`src/rtl/uart_rx_param.sv`:
```
// rtl/uart_rx_param.sv - parametrised oversampling UART receiver with read handshake
//
// Ports:
//   clk         system clock
//   arst_n      asynchronous active-low reset
//   rst         synchronous clear, same effect as reset
//   rx_en       allows new start bits to be accepted
//   BCLK        one-clk oversample tick, OVS ticks per bit period
//   rx_data     asynchronous serial line, idle high
//   rd          read strobe, consumes out
//   out         received word, LSB = first bit on the line
//   valid       out holds an unread word
//   done        one-clk pulse per completed frame
//   busy        frame reception in progress
//   parity_err  parity mismatch on the last completed frame
//   frame_err   a stop bit sampled low on the last completed frame
//   overrun     sticky: a frame completed while valid was set
module uart_rx_param #(
  parameter int DATA_W     = 8,
  parameter int OVS        = 16,
  parameter int PARITY_EN  = 0,
  parameter int PARITY_ODD = 0,
  parameter int STOP_BITS  = 1
) (
  input  logic              clk,
  input  logic              arst_n,
  input  logic              rst,
  input  logic              rx_en,
  input  logic              BCLK,
  input  logic              rx_data,
  input  logic              rd,
  output logic [DATA_W-1:0] out,
  output logic              valid,
  output logic              done,
  output logic              busy,
  output logic              parity_err,
  output logic              frame_err,
  output logic              overrun
);

  localparam int CNT_W = $clog2(OVS);
  localparam int IDX_W = $clog2(DATA_W + 1);
  localparam logic [CNT_W-1:0] HALF_LAST = CNT_W'(OVS / 2 - 1);
  localparam logic [CNT_W-1:0] FULL_LAST = CNT_W'(OVS - 1);
  localparam logic [IDX_W-1:0] BIT_LAST  = IDX_W'(DATA_W - 1);
  localparam logic STOP_LAST = (STOP_BITS == 2);
  localparam logic HAS_PAR   = (PARITY_EN != 0);
  localparam logic ODD       = (PARITY_ODD != 0);

  localparam logic [2:0] S_IDLE   = 3'd0;
  localparam logic [2:0] S_START  = 3'd1;
  localparam logic [2:0] S_DATA   = 3'd2;
  localparam logic [2:0] S_PARITY = 3'd3;
  localparam logic [2:0] S_STOP   = 3'd4;

  logic              sync1_q, sync1_d, sync2_q, sync2_d;
  logic [2:0]        state_q, state_d;
  logic [CNT_W-1:0]  cnt_q, cnt_d;
  logic [IDX_W-1:0]  idx_q, idx_d;
  logic              stop_idx_q, stop_idx_d;
  logic [DATA_W-1:0] shift_q, shift_d;
  logic              perr_q, perr_d, ferr_q, ferr_d;
  logic              busy_q, busy_d, done_q, done_d;
  logic [DATA_W-1:0] out_q, out_d;
  logic              perr_out_q, perr_out_d, ferr_out_q, ferr_out_d;
  logic              valid_q, valid_d, ovr_q, ovr_d;
  logic              rxs, cnt_full;

  assign rxs      = sync2_q;
  assign cnt_full = (cnt_q == FULL_LAST);

  always_comb begin
    sync1_d    = rx_data;
    sync2_d    = sync1_q;
    state_d    = state_q;
    cnt_d      = cnt_q;
    idx_d      = idx_q;
    stop_idx_d = stop_idx_q;
    shift_d    = shift_q;
    perr_d     = perr_q;
    ferr_d     = ferr_q;
    busy_d     = busy_q;
    done_d     = 1'b0;
    out_d      = out_q;
    perr_out_d = perr_out_q;
    ferr_out_d = ferr_out_q;
    valid_d    = valid_q;
    ovr_d      = ovr_q;

    if (BCLK) begin
      case (state_q)
        S_IDLE: begin
          if (rx_en && !rxs) begin
            state_d = S_START;
            cnt_d   = '0;
            busy_d  = 1'b1;
          end
        end
        S_START: begin
          if (cnt_q == HALF_LAST) begin
            if (rxs) begin
              // line went back high before mid start bit: a glitch, not a frame
              state_d = S_IDLE;
              busy_d  = 1'b0;
            end else begin
              state_d = S_DATA;
              cnt_d   = '0;
              idx_d   = '0;
              perr_d  = 1'b0;
              ferr_d  = 1'b0;
            end
          end else begin
            cnt_d = cnt_q + 1'b1;
          end
        end
        S_DATA: begin
          if (cnt_full) begin
            cnt_d   = '0;
            shift_d = {rxs, shift_q[DATA_W-1:1]};
            idx_d   = idx_q + 1'b1;
            if (idx_q == BIT_LAST) begin
              state_d    = HAS_PAR ? S_PARITY : S_STOP;
              stop_idx_d = 1'b0;
            end
          end else begin
            cnt_d = cnt_q + 1'b1;
          end
        end
        S_PARITY: begin
          if (cnt_full) begin
            cnt_d   = '0;
            perr_d  = ((^shift_q) ^ rxs) != ODD;
            state_d = S_STOP;
          end else begin
            cnt_d = cnt_q + 1'b1;
          end
        end
        S_STOP: begin
          if (cnt_full) begin
            cnt_d  = '0;
            ferr_d = ferr_q | ~rxs;
            if (stop_idx_q == STOP_LAST) begin
              // leave at mid stop bit so an immediately following start is caught
              state_d    = S_IDLE;
              busy_d     = 1'b0;
              done_d     = 1'b1;
              out_d      = shift_q;
              perr_out_d = perr_q;
              ferr_out_d = ferr_q | ~rxs;
            end else begin
              stop_idx_d = 1'b1;
            end
          end else begin
            cnt_d = cnt_q + 1'b1;
          end
        end
        default: begin
          state_d = S_IDLE;
          busy_d  = 1'b0;
        end
      endcase
    end

    // A read coinciding with done consumes the old word; the new one stays valid.
    if (done_q) begin
      valid_d = 1'b1;
      if (valid_q && !rd) ovr_d = 1'b1;
    end else if (rd) begin
      valid_d = 1'b0;
    end

    if (rst) begin
      sync1_d    = 1'b1;
      sync2_d    = 1'b1;
      state_d    = S_IDLE;
      cnt_d      = '0;
      idx_d      = '0;
      stop_idx_d = 1'b0;
      shift_d    = '0;
      perr_d     = 1'b0;
      ferr_d     = 1'b0;
      busy_d     = 1'b0;
      done_d     = 1'b0;
      out_d      = '0;
      perr_out_d = 1'b0;
      ferr_out_d = 1'b0;
      valid_d    = 1'b0;
      ovr_d      = 1'b0;
    end
  end

  always_ff @(posedge clk or negedge arst_n) begin
    if (!arst_n) begin
      sync1_q    <= 1'b1;
      sync2_q    <= 1'b1;
      state_q    <= S_IDLE;
      cnt_q      <= '0;
      idx_q      <= '0;
      stop_idx_q <= 1'b0;
      shift_q    <= '0;
      perr_q     <= 1'b0;
      ferr_q     <= 1'b0;
      busy_q     <= 1'b0;
      done_q     <= 1'b0;
      out_q      <= '0;
      perr_out_q <= 1'b0;
      ferr_out_q <= 1'b0;
      valid_q    <= 1'b0;
      ovr_q      <= 1'b0;
    end else begin
      sync1_q    <= sync1_d;
      sync2_q    <= sync2_d;
      state_q    <= state_d;
      cnt_q      <= cnt_d;
      idx_q      <= idx_d;
      stop_idx_q <= stop_idx_d;
      shift_q    <= shift_d;
      perr_q     <= perr_d;
      ferr_q     <= ferr_d;
      busy_q     <= busy_d;
      done_q     <= done_d;
      out_q      <= out_d;
      perr_out_q <= perr_out_d;
      ferr_out_q <= ferr_out_d;
      valid_q    <= valid_d;
      ovr_q      <= ovr_d;
    end
  end

  assign out        = out_q;
  assign valid      = valid_q;
  assign done       = done_q;
  assign busy       = busy_q;
  assign parity_err = perr_out_q;
  assign frame_err  = ferr_out_q;
  assign overrun    = ovr_q;

endmodule

```
`config.mk`:
```
export PLATFORM = asap7
export DESIGN_NAME = uart_rx_param
export DESIGN_NICKNAME = d
export VERILOG_FILES = /design/src/rtl/uart_rx_param.sv
export SDC_FILE = /design/constraint.sdc
export NUM_CORES = 1
export LEC_CHECK = 0
export BUFFER_PORTS_ARGS = -buffer_cell BUFx2_ASAP7_75t_R
export CAP_MARGIN = 20
export CORE_MARGIN = 1
export CORE_UTILIZATION = 35
export CORNER = WC
export CTS_BUF_LIST = BUFx4_ASAP7_75t_R BUFx8_ASAP7_75t_R
export DETAILED_ROUTE_END_ITERATION = 16
export PLACE_DENSITY = 0.57
export SYNTH_ARGS = -nofsm -noshare
export SYNTH_HDL_FRONTEND = slang
export SYNTH_SLANG_ARGS = --single-unit
```
`constraint.sdc`:
```
# times in ps, capacitances in fF
create_clock -name clk -period 1160 [get_ports clk]
set_clock_uncertainty 15 [all_clocks]
set_input_delay 174 -clock clk [delete_from_list [all_inputs] [get_ports clk]]
set_output_delay 174 -clock clk [all_outputs]
set_load 0.5 [all_outputs]
```
==> run_results.csv, run 1 <==
group,metric,value,unit
run_status,run_status,"completed",
logic_synthesis,synthSimpleGateAreaFrac,0.2015,
die,die_span_x,11.67,um
routing,drt_drc_violations_left,0,
timing,relSlewSlack,0.2218,
timing,tightest_slew,249.0,ps
power,combPwrFrac,0.424,
routing,vias_per_cell,6.284,
timing,count_of_final_max_slew_check_failures,0,
logic_synthesis,post-synth-top-area-cell,"DFFASRHQNx1_ASAP7_75t_R",
cts,clk_pin_slew,34,ps
critical_path,setup.worst_path.class,"in -> reg",
layout,area.growth.synth_to_final,10.88,%
timing,count_of_final_hold_check_violations,0,
cts,clkLatencyLatePin,80,ps
cts,cts_buffer_depth,2,
routing,firstDrtPassIters,2,
power,vdd_ir_drop_max,0.6358,mV
power,cell_internal_power,45.77,uW
critical_path,worst-endpoint-required,1191,ps
critical_path,worstSetupStartpointType,"primary input",
cts,cts_hold_repair.buffers,0,
routing,drt_iter0_drc,36,
critical_path,critPathCaptureType,"register",
timing,grt_setup_unrepaired,"false",
routing,drt_wl_total,575,um
global_routing,overflow,0,
routing,detail_route.wl_per_cell,1.686,um
logic_synthesis,syn_inst,232,
power,proportion_of_power_drawn_by_flip_flops_and_latches,0.365,
cts,clock_tree_from_tritoncts,"built",
timing,period_share,0.4684,
logic_synthesis,synth-adder-area-share,0,
logic_synthesis,post_synthesis_compound_gate_area_fraction,0.2100,
logic_synthesis,ys_types,31,
placed_design,hpwlAfterDp,424.9,um
global_routing,grt_first_pass_wirelength,937,um
global_routing,grt_pass1_vias,1950,
layout,antennaDiodeCount,0,
layout,final_core_utilization,0.3992,
job,max_cap_viol_count,0,
routing,drt.antenna.violating_nets,0,
cts,cts_inserted_buffers,5,
logic_synthesis,synth_sequential_area_ratio,0.4289,
power,p_sw,34.25,uW
logic_synthesis,yosysTopAreaCellShare,0.4289,
cts,cts.root.buffer_cell,"BUFx4_ASAP7_75t_R",
timing,finalWorstPathRequiredPeriod,543.4,ps
logic_synthesis,synthesis.area,32.70,um^2
placed_design,routabilityCongestion,0.5124,
power,total_leakage_power,354.7,nW
logic_synthesis,yosys_most_used_dff,"DFFASRHQNx1_ASAP7_75t_R",
layout,design.final.nets,277,
cts,cts_num_sinks,37,
critical_path,cp.arrival,574,ps
logic_synthesis,yosys_register_bits,37,
die,floorplan.initialDensity,0.3600,
power,power.clock.fraction,0.211,
global_routing,gr-usage-all-layers,0.05317,
die,core_area,90.83,um^2
die,die_area,136.1,um^2
die,core.rowCount,35,
logic_synthesis,yosys_warnings,1,
power,power_switching_share,0.4261,
power,power-per-cell-area,2217,nW/um^2
logic_synthesis,main_combinational_cell_family_by_area_after_synthesis,"compound AO/OA/AOI/OAI gates",
routing,dr_total_vias,2143,
placed_design,portBuffers,20,
worst_hold_path,min-delay-path-class,"reg -> reg",
timing,fmax,1.840,GHz
die,die_height,11.67,um
cts,htree_num_levels,2,
cts,cts.repair_timing.setup_buffer_count,0,
logic_synthesis,asyncSetResetFlopFracSynth,1.000,
global_routing,grt_start_max_net_pins,38,
logic_synthesis,xor_xnor_cell_area_share_of_the_yosys_netlist,0.04414,
critical_path,cp_max_fo,21,
timing,tns,0,ps
logic_synthesis,synth_top_cells_by_area,"DFFASRHQNx1_ASAP7_75t_R, OAI22x1_ASAP7_75t_R, NAND2x1_ASAP7_75t_R, INVx1_ASAP7_75t_R, OA211x2_ASAP7_75t_R",
critical_path,setup_slack_of_the_most_critical_reg_to_reg_path,622,ps
layout,final_layout_size_suffix_gt1_frac,0.2804,
logic_synthesis,syn_avg_cell_area,0.1410,um^2
cts,cts_resized,0,
die,boundaryPins,21,
timing,setup_viol_count_final,0,
[layout make-up]
class                           instances  area [um^2]
Sequential cell                        37        14.03
Timing Repair Buffer                   20        1.458
Inverter                               32        1.502
Clock buffer                            5       0.5103
Tie cell                               37        1.618
Tap cell                               70        2.041
Fill cell                             494        54.57
Clock inverter                          3       0.2041
Multi-Input combinational cell        137        14.90
[cells by family (layout without fill, tap and decap cells)]
kind of cell,after synthesis,count (layout)
compound gates,57,57
xor+xnor,9,9
buf+inv,57,60
flops,37,37
other cells,1,37
simple gates,71,71
[cell usage in the layout, fill, tap and decap left out, types with 4 or more instances in the layout]
cell type	instances
DFFASRHQNx1_ASAP7_75t_R	37
TIEHIx1_ASAP7_75t_R	37
INVx1_ASAP7_75t_R	31
BUFx2_ASAP7_75t_R	20
NAND2x1_ASAP7_75t_R	17
OAI22x1_ASAP7_75t_R	12
OR3x1_ASAP7_75t_R	11
OA211x2_ASAP7_75t_R	11
OA21x2_ASAP7_75t_R	10
AND2x2_ASAP7_75t_R	9
AND4x1_ASAP7_75t_R	9
NOR2x1_ASAP7_75t_R	8
AOI21x1_ASAP7_75t_R	8
OR4x1_ASAP7_75t_R	7
AO32x1_ASAP7_75t_R	6
AO21x1_ASAP7_75t_R	6
XNOR2x2_ASAP7_75t_R	6
BUFx4_ASAP7_75t_R	5
OR2x2_ASAP7_75t_R	4
[metal layers]
| metal | vias to the layer above | global-route usage | wire [um] |
|---|---|---|---|
| M7 | - | 0 | 0 |
| M6 | 0 | 0 | 0 |
| M5 | 0 | 0.01500 | 11 |
| M4 | 11 | 0.01744 | 42 |
| M3 | 110 | 0.09964 | 270 |
| M2 | 1198 | 0.1287 | 251 |
| M1 | 824 | - | - |
[synthesized netlist by cell type (2+ instances only)]
cell type,number
DFFASRHQNx1_ASAP7_75t_R,37
INVx1_ASAP7_75t_R,31
NAND2x1_ASAP7_75t_R,17
BUFx2_ASAP7_75t_R,13
OAI22x1_ASAP7_75t_R,12
OA211x2_ASAP7_75t_R,11
OR3x1_ASAP7_75t_R,11
OA21x2_ASAP7_75t_R,10
AND2x2_ASAP7_75t_R,9
AND4x1_ASAP7_75t_R,9
AOI21x1_ASAP7_75t_R,8
NOR2x1_ASAP7_75t_R,8
BUFx3_ASAP7_75t_R,7
OR4x1_ASAP7_75t_R,7
AO21x1_ASAP7_75t_R,6
AO32x1_ASAP7_75t_R,6
XNOR2x2_ASAP7_75t_R,6
OR2x2_ASAP7_75t_R,4
BUFx6f_ASAP7_75t_R,3
XOR2x2_ASAP7_75t_R,3
AND3x1_ASAP7_75t_R,2
BUFx4f_ASAP7_75t_R,2
OR4x2_ASAP7_75t_R,2
[stage by stage]
step | worst slack (ps) | total power, mW | cell area (um^2) | instances | hold WS [ps]
final | 616.6 | 0.08038 | 36.26 | 341 | 56.98
after global routing | 601.3 | 0.08377 | 36.26 | 341 | 59.93
after CTS | 618.3 | 0.08049 | 36.26 | 341 | 57.37
after detailed placement | 530.3 | 0.06362 | 35.55 | 333 | 57.88
after global placement | 536.1 | 0.06364 | 35.55 | 333 | 58.60
after floorplan | 688.0 | 0.06143 | 34.28 | 268 | 57.05
[final timing paths]
| check | from | end | cells after the start |
|---|---|---|---|
| min in group asynchronous | arst_n | out[3] | 1 |
| worst max-delay path | rst | idx_q[2] | 6 |
| worst min-delay path | sync1_q | rxs | 1 |
| worst max register to register | cnt_q[1] | out[3] | 5 |
| worst min register to register | sync1_q | rxs | 1 |
| max in group asynchronous | arst_n | rxs | 1 |
[worst max-delay path, cell delays in order]
cell and delay [ps]:
BUFx2_ASAP7_75t_R 72, INVx1_ASAP7_75t_R 98, AND4x1_ASAP7_75t_R 58, AND2x2_ASAP7_75t_R 52, OR4x2_ASAP7_75t_R 88, OAI22x1_ASAP7_75t_R 29
[sequential cells by signal, indices dropped and copies added, names as in the netlist]
name        count
cnt_q           4
out             8
perr_q          1
parity_err      1
ferr_q          1
overrun         1
idx_q           4
valid           1
busy            1
shift_q         8
state_q         3
frame_err       1
done            1
sync1_q         1
rxs             1
[power groups by stage]
stage / Combinational [mW] / Clock, mW / Sequential (mW)
final: 0.0341 / 0.0170 / 0.0293
after global routing: 0.0359 / 0.0183 / 0.0296
after CTS: 0.0339 / 0.0174 / 0.0292
after detailed placement: 0.0339 / 0 / 0.0298
after global placement: 0.0338 / 0 / 0.0298
after floorplan: 0.0352 / 0 / 0.0263
Note: power is estimated with default switching activity, not from simulation.
==> run 2: changes to the inputs <==
- clock period: 1160 -> 563 ps (I/O delays scaled with it)
==> run 2 against run 1 <==
Net effect:
- die area stayed put
- via count is 3.5% higher
- power is 110% higher
- design area is 1.2% higher
- hold slack worse by 39 ps
- register-to-register slack worse by 540 ps
- critical path depth is 1 lower
- worst setup slack worse by 540 ps
- routed wire length is 3.0% higher
- non-clock buffer count is 5 higher
- global-route usage is 0.30 points higher
- sequential share of layout area is 0.45 points lower
- critical path type is now reg -> reg
- largest cell class unchanged
==> run_results.csv, run 2 (synthesis results as in run 1) <==
group,metric,value,unit
global_routing,grt_start_max_net_pins,38,
critical_path,setup_slack_of_the_most_critical_reg_to_reg_path,81,ps
critical_path,cp.arrival,522,ps
layout,area.growth.synth_to_final,12.17,%
die,floorplan.initialDensity,0.3600,
die,boundaryPins,21,
routing,detail_route.wl_per_cell,1.711,um
worst_hold_path,whs_endpoint,"sync1_q",
timing,period_share,0.8568,
critical_path,setup.worst_path.class,"reg -> reg",
placed_design,numPlacedInstances,338,
power,power_switching_share,0.4291,
layout,multi_input_comb_area,14.90,um^2
worst_hold_path,worstHoldStart,"rx_data",
critical_path,crit-reg2reg-capture,"out[3]",
timing,setup_viol_count_final,0,
critical_path,critPathCaptureType,"register",
layout,final_core_utilization,0.4039,
critical_path,setup.worst_path.start,"cnt_q[1]",
timing,tightest_slew,258.4,ps
power,combPwrFrac,0.453,
routing,routed_m4_length,52,um
cts,clk_pin_slew,37,ps
power,proportion_of_power_drawn_by_flip_flops_and_latches,0.326,
cts,cts_buffer_depth,2,
routing,dr_total_vias,2218,
critical_path,worst-endpoint-required,602,ps
cts,cts_hold_repair.buffers,0,
global_routing,grt_first_pass_wirelength,990,um
cts,cts_inserted_buffers,5,
critical_path,worstSetupStartpointType,"register",
die,die_area,136.1,um^2
critical_path,worst-r2r-cell-count,5,
timing,fmax,2.073,GHz
timing,tns,0,ps
placed_design,hpwlAfterDp,431,um
timing,finalWorstPathRequiredPeriod,482.4,ps
critical_path,cp_max_fo,7,
global_routing,gr-usage-all-layers,0.05619,
timing,relSlewSlack,0.1925,
power,vdd_ir_drop_max,1.262,mV
worst_hold_path,worst_hold_path.num_cells,2,
routing,drt_wl_total,592,um
placed_design,routabilityCongestion,0.5247,
critical_path,critical_path.most_common_cell,"OR4x1_ASAP7_75t_R",
cts,clock_tree_from_tritoncts,"built",
power,total_leakage_power,361.6,nW
layout,final-seq-area,14.03,um^2
layout,design.final.nets,282,
cts,cts.repair_timing.setup_buffer_count,0,
power,power.clock.fraction,0.221,
layout,antennaDiodeCount,0,
timing,grt_setup_unrepaired,"false",
routing,route.m3.wl,283,um
worst_hold_path,min-delay-path-class,"in -> reg",
power,p_sw,72.87,uW
cts,clkLatencyLatePin,81,ps
die,core.rowCount,35,
power,power-per-cell-area,4629,nW/um^2
power,fin_total_pwr,169.8,uW
job,max_cap_viol_count,0,
cts,htree_num_levels,2,
run_status,run_status,"completed",
critical_path,path_cells,"OR4x1 > OR2x2 > OR4x1 > INVx8 > AO32x1",
die,die_height,11.67,um
routing,firstDrtPassIters,2,
global_routing,grt_pass1_vias,2056,
global_routing,overflow,0,
routing,drt_drc_violations_left,0,
cts,cts.root.buffer_cell,"BUFx4_ASAP7_75t_R",
layout,mostFrequentLayoutCells,"DFFASRHQNx1_ASAP7_75t_R, TIEHIx1_ASAP7_75t_R, INVx1_ASAP7_75t_R",
power,cell_internal_power,96.59,uW
critical_path,critical_path.reg2reg.startpoint,"cnt_q[1]",
routing,drt.antenna.violating_nets,0,
layout,fillers,475,
die,die_span_x,11.67,um
routing,drt_iter0_drc,52,
cts,cts_num_sinks,37,
routing,vias_per_cell,6.410,
placed_design,portBuffers,20,
die,core_area,90.83,um^2
timing,count_of_final_hold_check_violations,0,
cts,cts_resized,0,
layout,instances_no_fill,346,
critical_path,cp_slowest_stage_delay,126,ps
layout,final_layout_size_suffix_gt1_frac,0.2935,
timing,count_of_final_max_slew_check_failures,0,
critical_path,critical_path.slowest_cell,"DFFASRHQNx1_ASAP7_75t_R",
routing,wirelength_m2,243,um
## run 2: how the worst max path moves through the flow
stage | slack [ps] | to | depth (start not counted)
floorplan | 91 | shift_q[4] | 7
global placement | 82 | busy | 7
detailed placement | 76 | busy | 7
CTS | 79 | out[5] | 5
global route | 64 | out[1] | 5
finish | 81 | out[3] | 5
## run 2: layout make-up
type	count	area share
Clock buffer	5	0.01391
Timing Repair Buffer	25	0.04968
Tie cell	37	0.04412
Multi-Input combinational cell	137	0.4062
Inverter	32	0.04094
Tap cell	70	0.05564
Clock inverter	3	0.007154
Sequential cell	37	0.3824
## run 2: critical path, delay by kind of cell, from the launching register on
kind / cells / cell delay, ps
AND/OR/NAND/NOR: 3 / 240
flip-flops: 1 / 126
AO/OA/AOI/OAI: 1 / 43
buffers and inverters: 1 / 26
## run 2: per-stage QoR
stage / hold slack (ps) / area (um^2) / setup slack [ps]
2_1_floorplan: 26.61 / 34.28 / 91.04
5_1_grt: 13.84 / 36.68 / 64.49
3_3_place_gp: 58.27 / 35.91 / 82.08
3_5_place_dp: 59.45 / 35.91 / 76.30
6_report: 17.70 / 36.68 / 80.63
4_1_cts: 17.11 / 36.68 / 79.09
## run 2: power groups by stage
stage               Clock, mW  Sequential (mW)  Combinational [mW]
floorplan                   0           0.0540              0.0722
global placement            0           0.0566              0.0760
detailed placement          0           0.0566              0.0763
CTS                    0.0383           0.0554              0.0766
global route           0.0400           0.0560              0.0808
finish                 0.0375           0.0554              0.0769
## run 2: routing by layer
| layer | track usage | part of all wire | up-vias |
|---|---|---|---|
| M2 | 0.1361 | 0.41 | 1244 |
| M1 | - | - | 834 |
| M4 | 0.01744 | 0.088 | 14 |
| M3 | 0.1069 | 0.48 | 126 |
| M6 | 0 | 0 | 0 |
| M7 | 0 | 0 | - |
| M5 | 0.01469 | 0.022 | 0 |
==> run 3: changes to the inputs <==
- CTS_CLUSTER_DIAMETER: not set -> 50
- PLACE_DENSITY: 0.57 -> not set
==> run 3 against run 2 <==
Net effect:
- sequential cell count unchanged
- design area hardly changed
- via count about the same
- clock-buffer cell count up 1
- hold slack about the same
- non-clock buffer count is the same
- worst setup slack barely moved
- critical path depth unchanged
- clock power hardly changed
- utilization hardly changed
- routed wire length down 1.9%
- critical path type unchanged
==> run_results.csv, run 3 (synthesis results as in run 1) <==
group,metric,value,unit
cts,clkLatencyLatePin,81,ps
layout,final_core_utilization,0.4040,
global_routing,grt_pass1_vias,2049,
layout,design.final.nets,282,
critical_path,cp.arrival,520,ps
power,fin_total_pwr,170.0,uW
global_routing,overflow,0,
timing,count_of_final_hold_check_violations,0,
routing,firstDrtPassIters,4,
cts,cts_num_sinks,37,
routing,vias_per_cell,6.413,
layout,multi_input_comb_area,14.90,um^2
layout,fillers,458,
layout,mostFrequentLayoutCells,"DFFASRHQNx1_ASAP7_75t_R, TIEHIx1_ASAP7_75t_R, INVx1_ASAP7_75t_R",
cts,cts.root.buffer_cell,"BUFx4_ASAP7_75t_R",
placed_design,portBuffers,20,
placed_design,detailed_place.area,35.91,um^2
timing,setup_viol_count_final,0,
cts,cts.repair_timing.setup_buffer_count,0,
layout,finished_cell_area,36.70,um^2
cts,cts_inserted_buffers,5,
timing,grt_setup_unrepaired,"false",
die,die_area,136.1,um^2
routing,drt_drc_violations_left,0,
routing,drt_wl_total,581,um
die,floorplan.initialDensity,0.3600,
die,die_span_x,11.67,um
timing,fmax,2.073,GHz
critical_path,worstSetupStartpointType,"register",
timing,period_share,0.8568,
layout,final-seq-area,14.03,um^2
global_routing,grt_start_max_net_pins,38,
layout,final_layout_size_suffix_gt1_frac,0.2935,
placed_design,place_ws,75.47,ps
placed_design,routabilityCongestion,0.5183,
cts,htree_num_levels,2,
job,max_cap_viol_count,0,
timing,count_of_final_max_slew_check_failures,0,
layout,antennaDiodeCount,0,
run_status,run_status,"completed",
cts,clock_tree_from_tritoncts,"built",
die,boundaryPins,21,
routing,drt_iter0_drc,46,
routing,dr_total_vias,2219,
critical_path,setup.worst_path.start,"cnt_q[1]",
timing,relSlewSlack,0.1791,
die,core.rowCount,35,
cts,cts_hold_repair.buffers,0,
worst_hold_path,min-delay-path-class,"in -> reg",
die,core_area,90.83,um^2
timing,tightest_slew,262.7,ps
global_routing,gr-usage-all-layers,0.05442,
power,vdd_ir_drop_max,1.180,mV
power,total_leakage_power,361.8,nW
global_routing,grt_first_pass_wirelength,961,um
critical_path,setup.worst_path.class,"reg -> reg",
cts,cts_resized,0,
worst_hold_path,worstHoldStart,"rx_data",
placed_design,hpwlAfterDp,418.7,um
layout,instances_no_fill,346,
critical_path,critPathCaptureType,"register",
layout,area.growth.synth_to_final,12.22,%
critical_path,worst-endpoint-required,601,ps
routing,drt.antenna.violating_nets,0,
critical_path,critical_path.reg2reg.startpoint,"cnt_q[1]",
timing,worst_setup_margin,80.61,ps
die,die_height,11.67,um
power,power-per-cell-area,4632,nW/um^2
timing,hold_slack,17.69,ps
timing,tns,0,ps
cts,clk_pin_slew,35,ps
cts,cts_buffer_depth,2,
routing,detail_route.wl_per_cell,1.679,um
placed_design,numPlacedInstances,338,
timing,finalWorstPathRequiredPeriod,482.4,ps
critical_path,cp_max_fo,7,
==> run 3: changes by cell type in the layout (fill, tap and decap cells not counted) <==
| cell | change |
|---|---|
| BUFx4_ASAP7_75t_R | +1 |
| INVx2_ASAP7_75t_R | -1 |
| INVx3_ASAP7_75t_R | +1 |
| INVx4_ASAP7_75t_R | -1 |
| INVx5_ASAP7_75t_R | +1 |
| INVx6_ASAP7_75t_R | -1 |
==> run 3: final cells by class <==
type,instances,area share
Inverter,32,0.04092
Clock inverter,2,0.004768
Clock buffer,6,0.01669
Timing Repair Buffer,25,0.04966
Tie cell,37,0.04410
Tap cell,70,0.05562
Multi-Input combinational cell,137,0.4060
Sequential cell,37,0.3822
==> run 3: per-layer routing <==
metal	routed length [um]	global-route usage
M4	46	0.01508
M2	244	0.1347
M3	274	0.09964
M6	0	0
M5	15	0.01806
M7	0	0
==> run 3: worst paths after layout <==
| kind | endpoint | slack (ps) | cells past startpoint |
|---|---|---|---|
| worst max-delay path | out[1] | 81 | 5 |
| worst min-delay path | sync1_q | 18 | 2 |
| worst max register to register | out[1] | 81 | 5 |
| worst min register to register | rxs | 58 | 1 |
| max in group asynchronous | sync1_q | 387 | 1 |
| min in group asynchronous | out[1] | 34 | 1 |
==> run 3: critical path, cell delays in order, from the launching register on <==
cell and delay, ps:
DFFASRHQNx1_ASAP7_75t_R 126, OR4x1_ASAP7_75t_R 76, OR2x2_ASAP7_75t_R 42, OR4x1_ASAP7_75t_R 124, INVx8_ASAP7_75t_R 25, AO32x1_ASAP7_75t_R 43
==> run 3: power by group <==
part	internal, mW	leakage (nW)	switching [mW]
sequential	0.0472	71.0	0.00758
combinational	0.0347	278	0.0425
clock	0.0165	12.7	0.0212
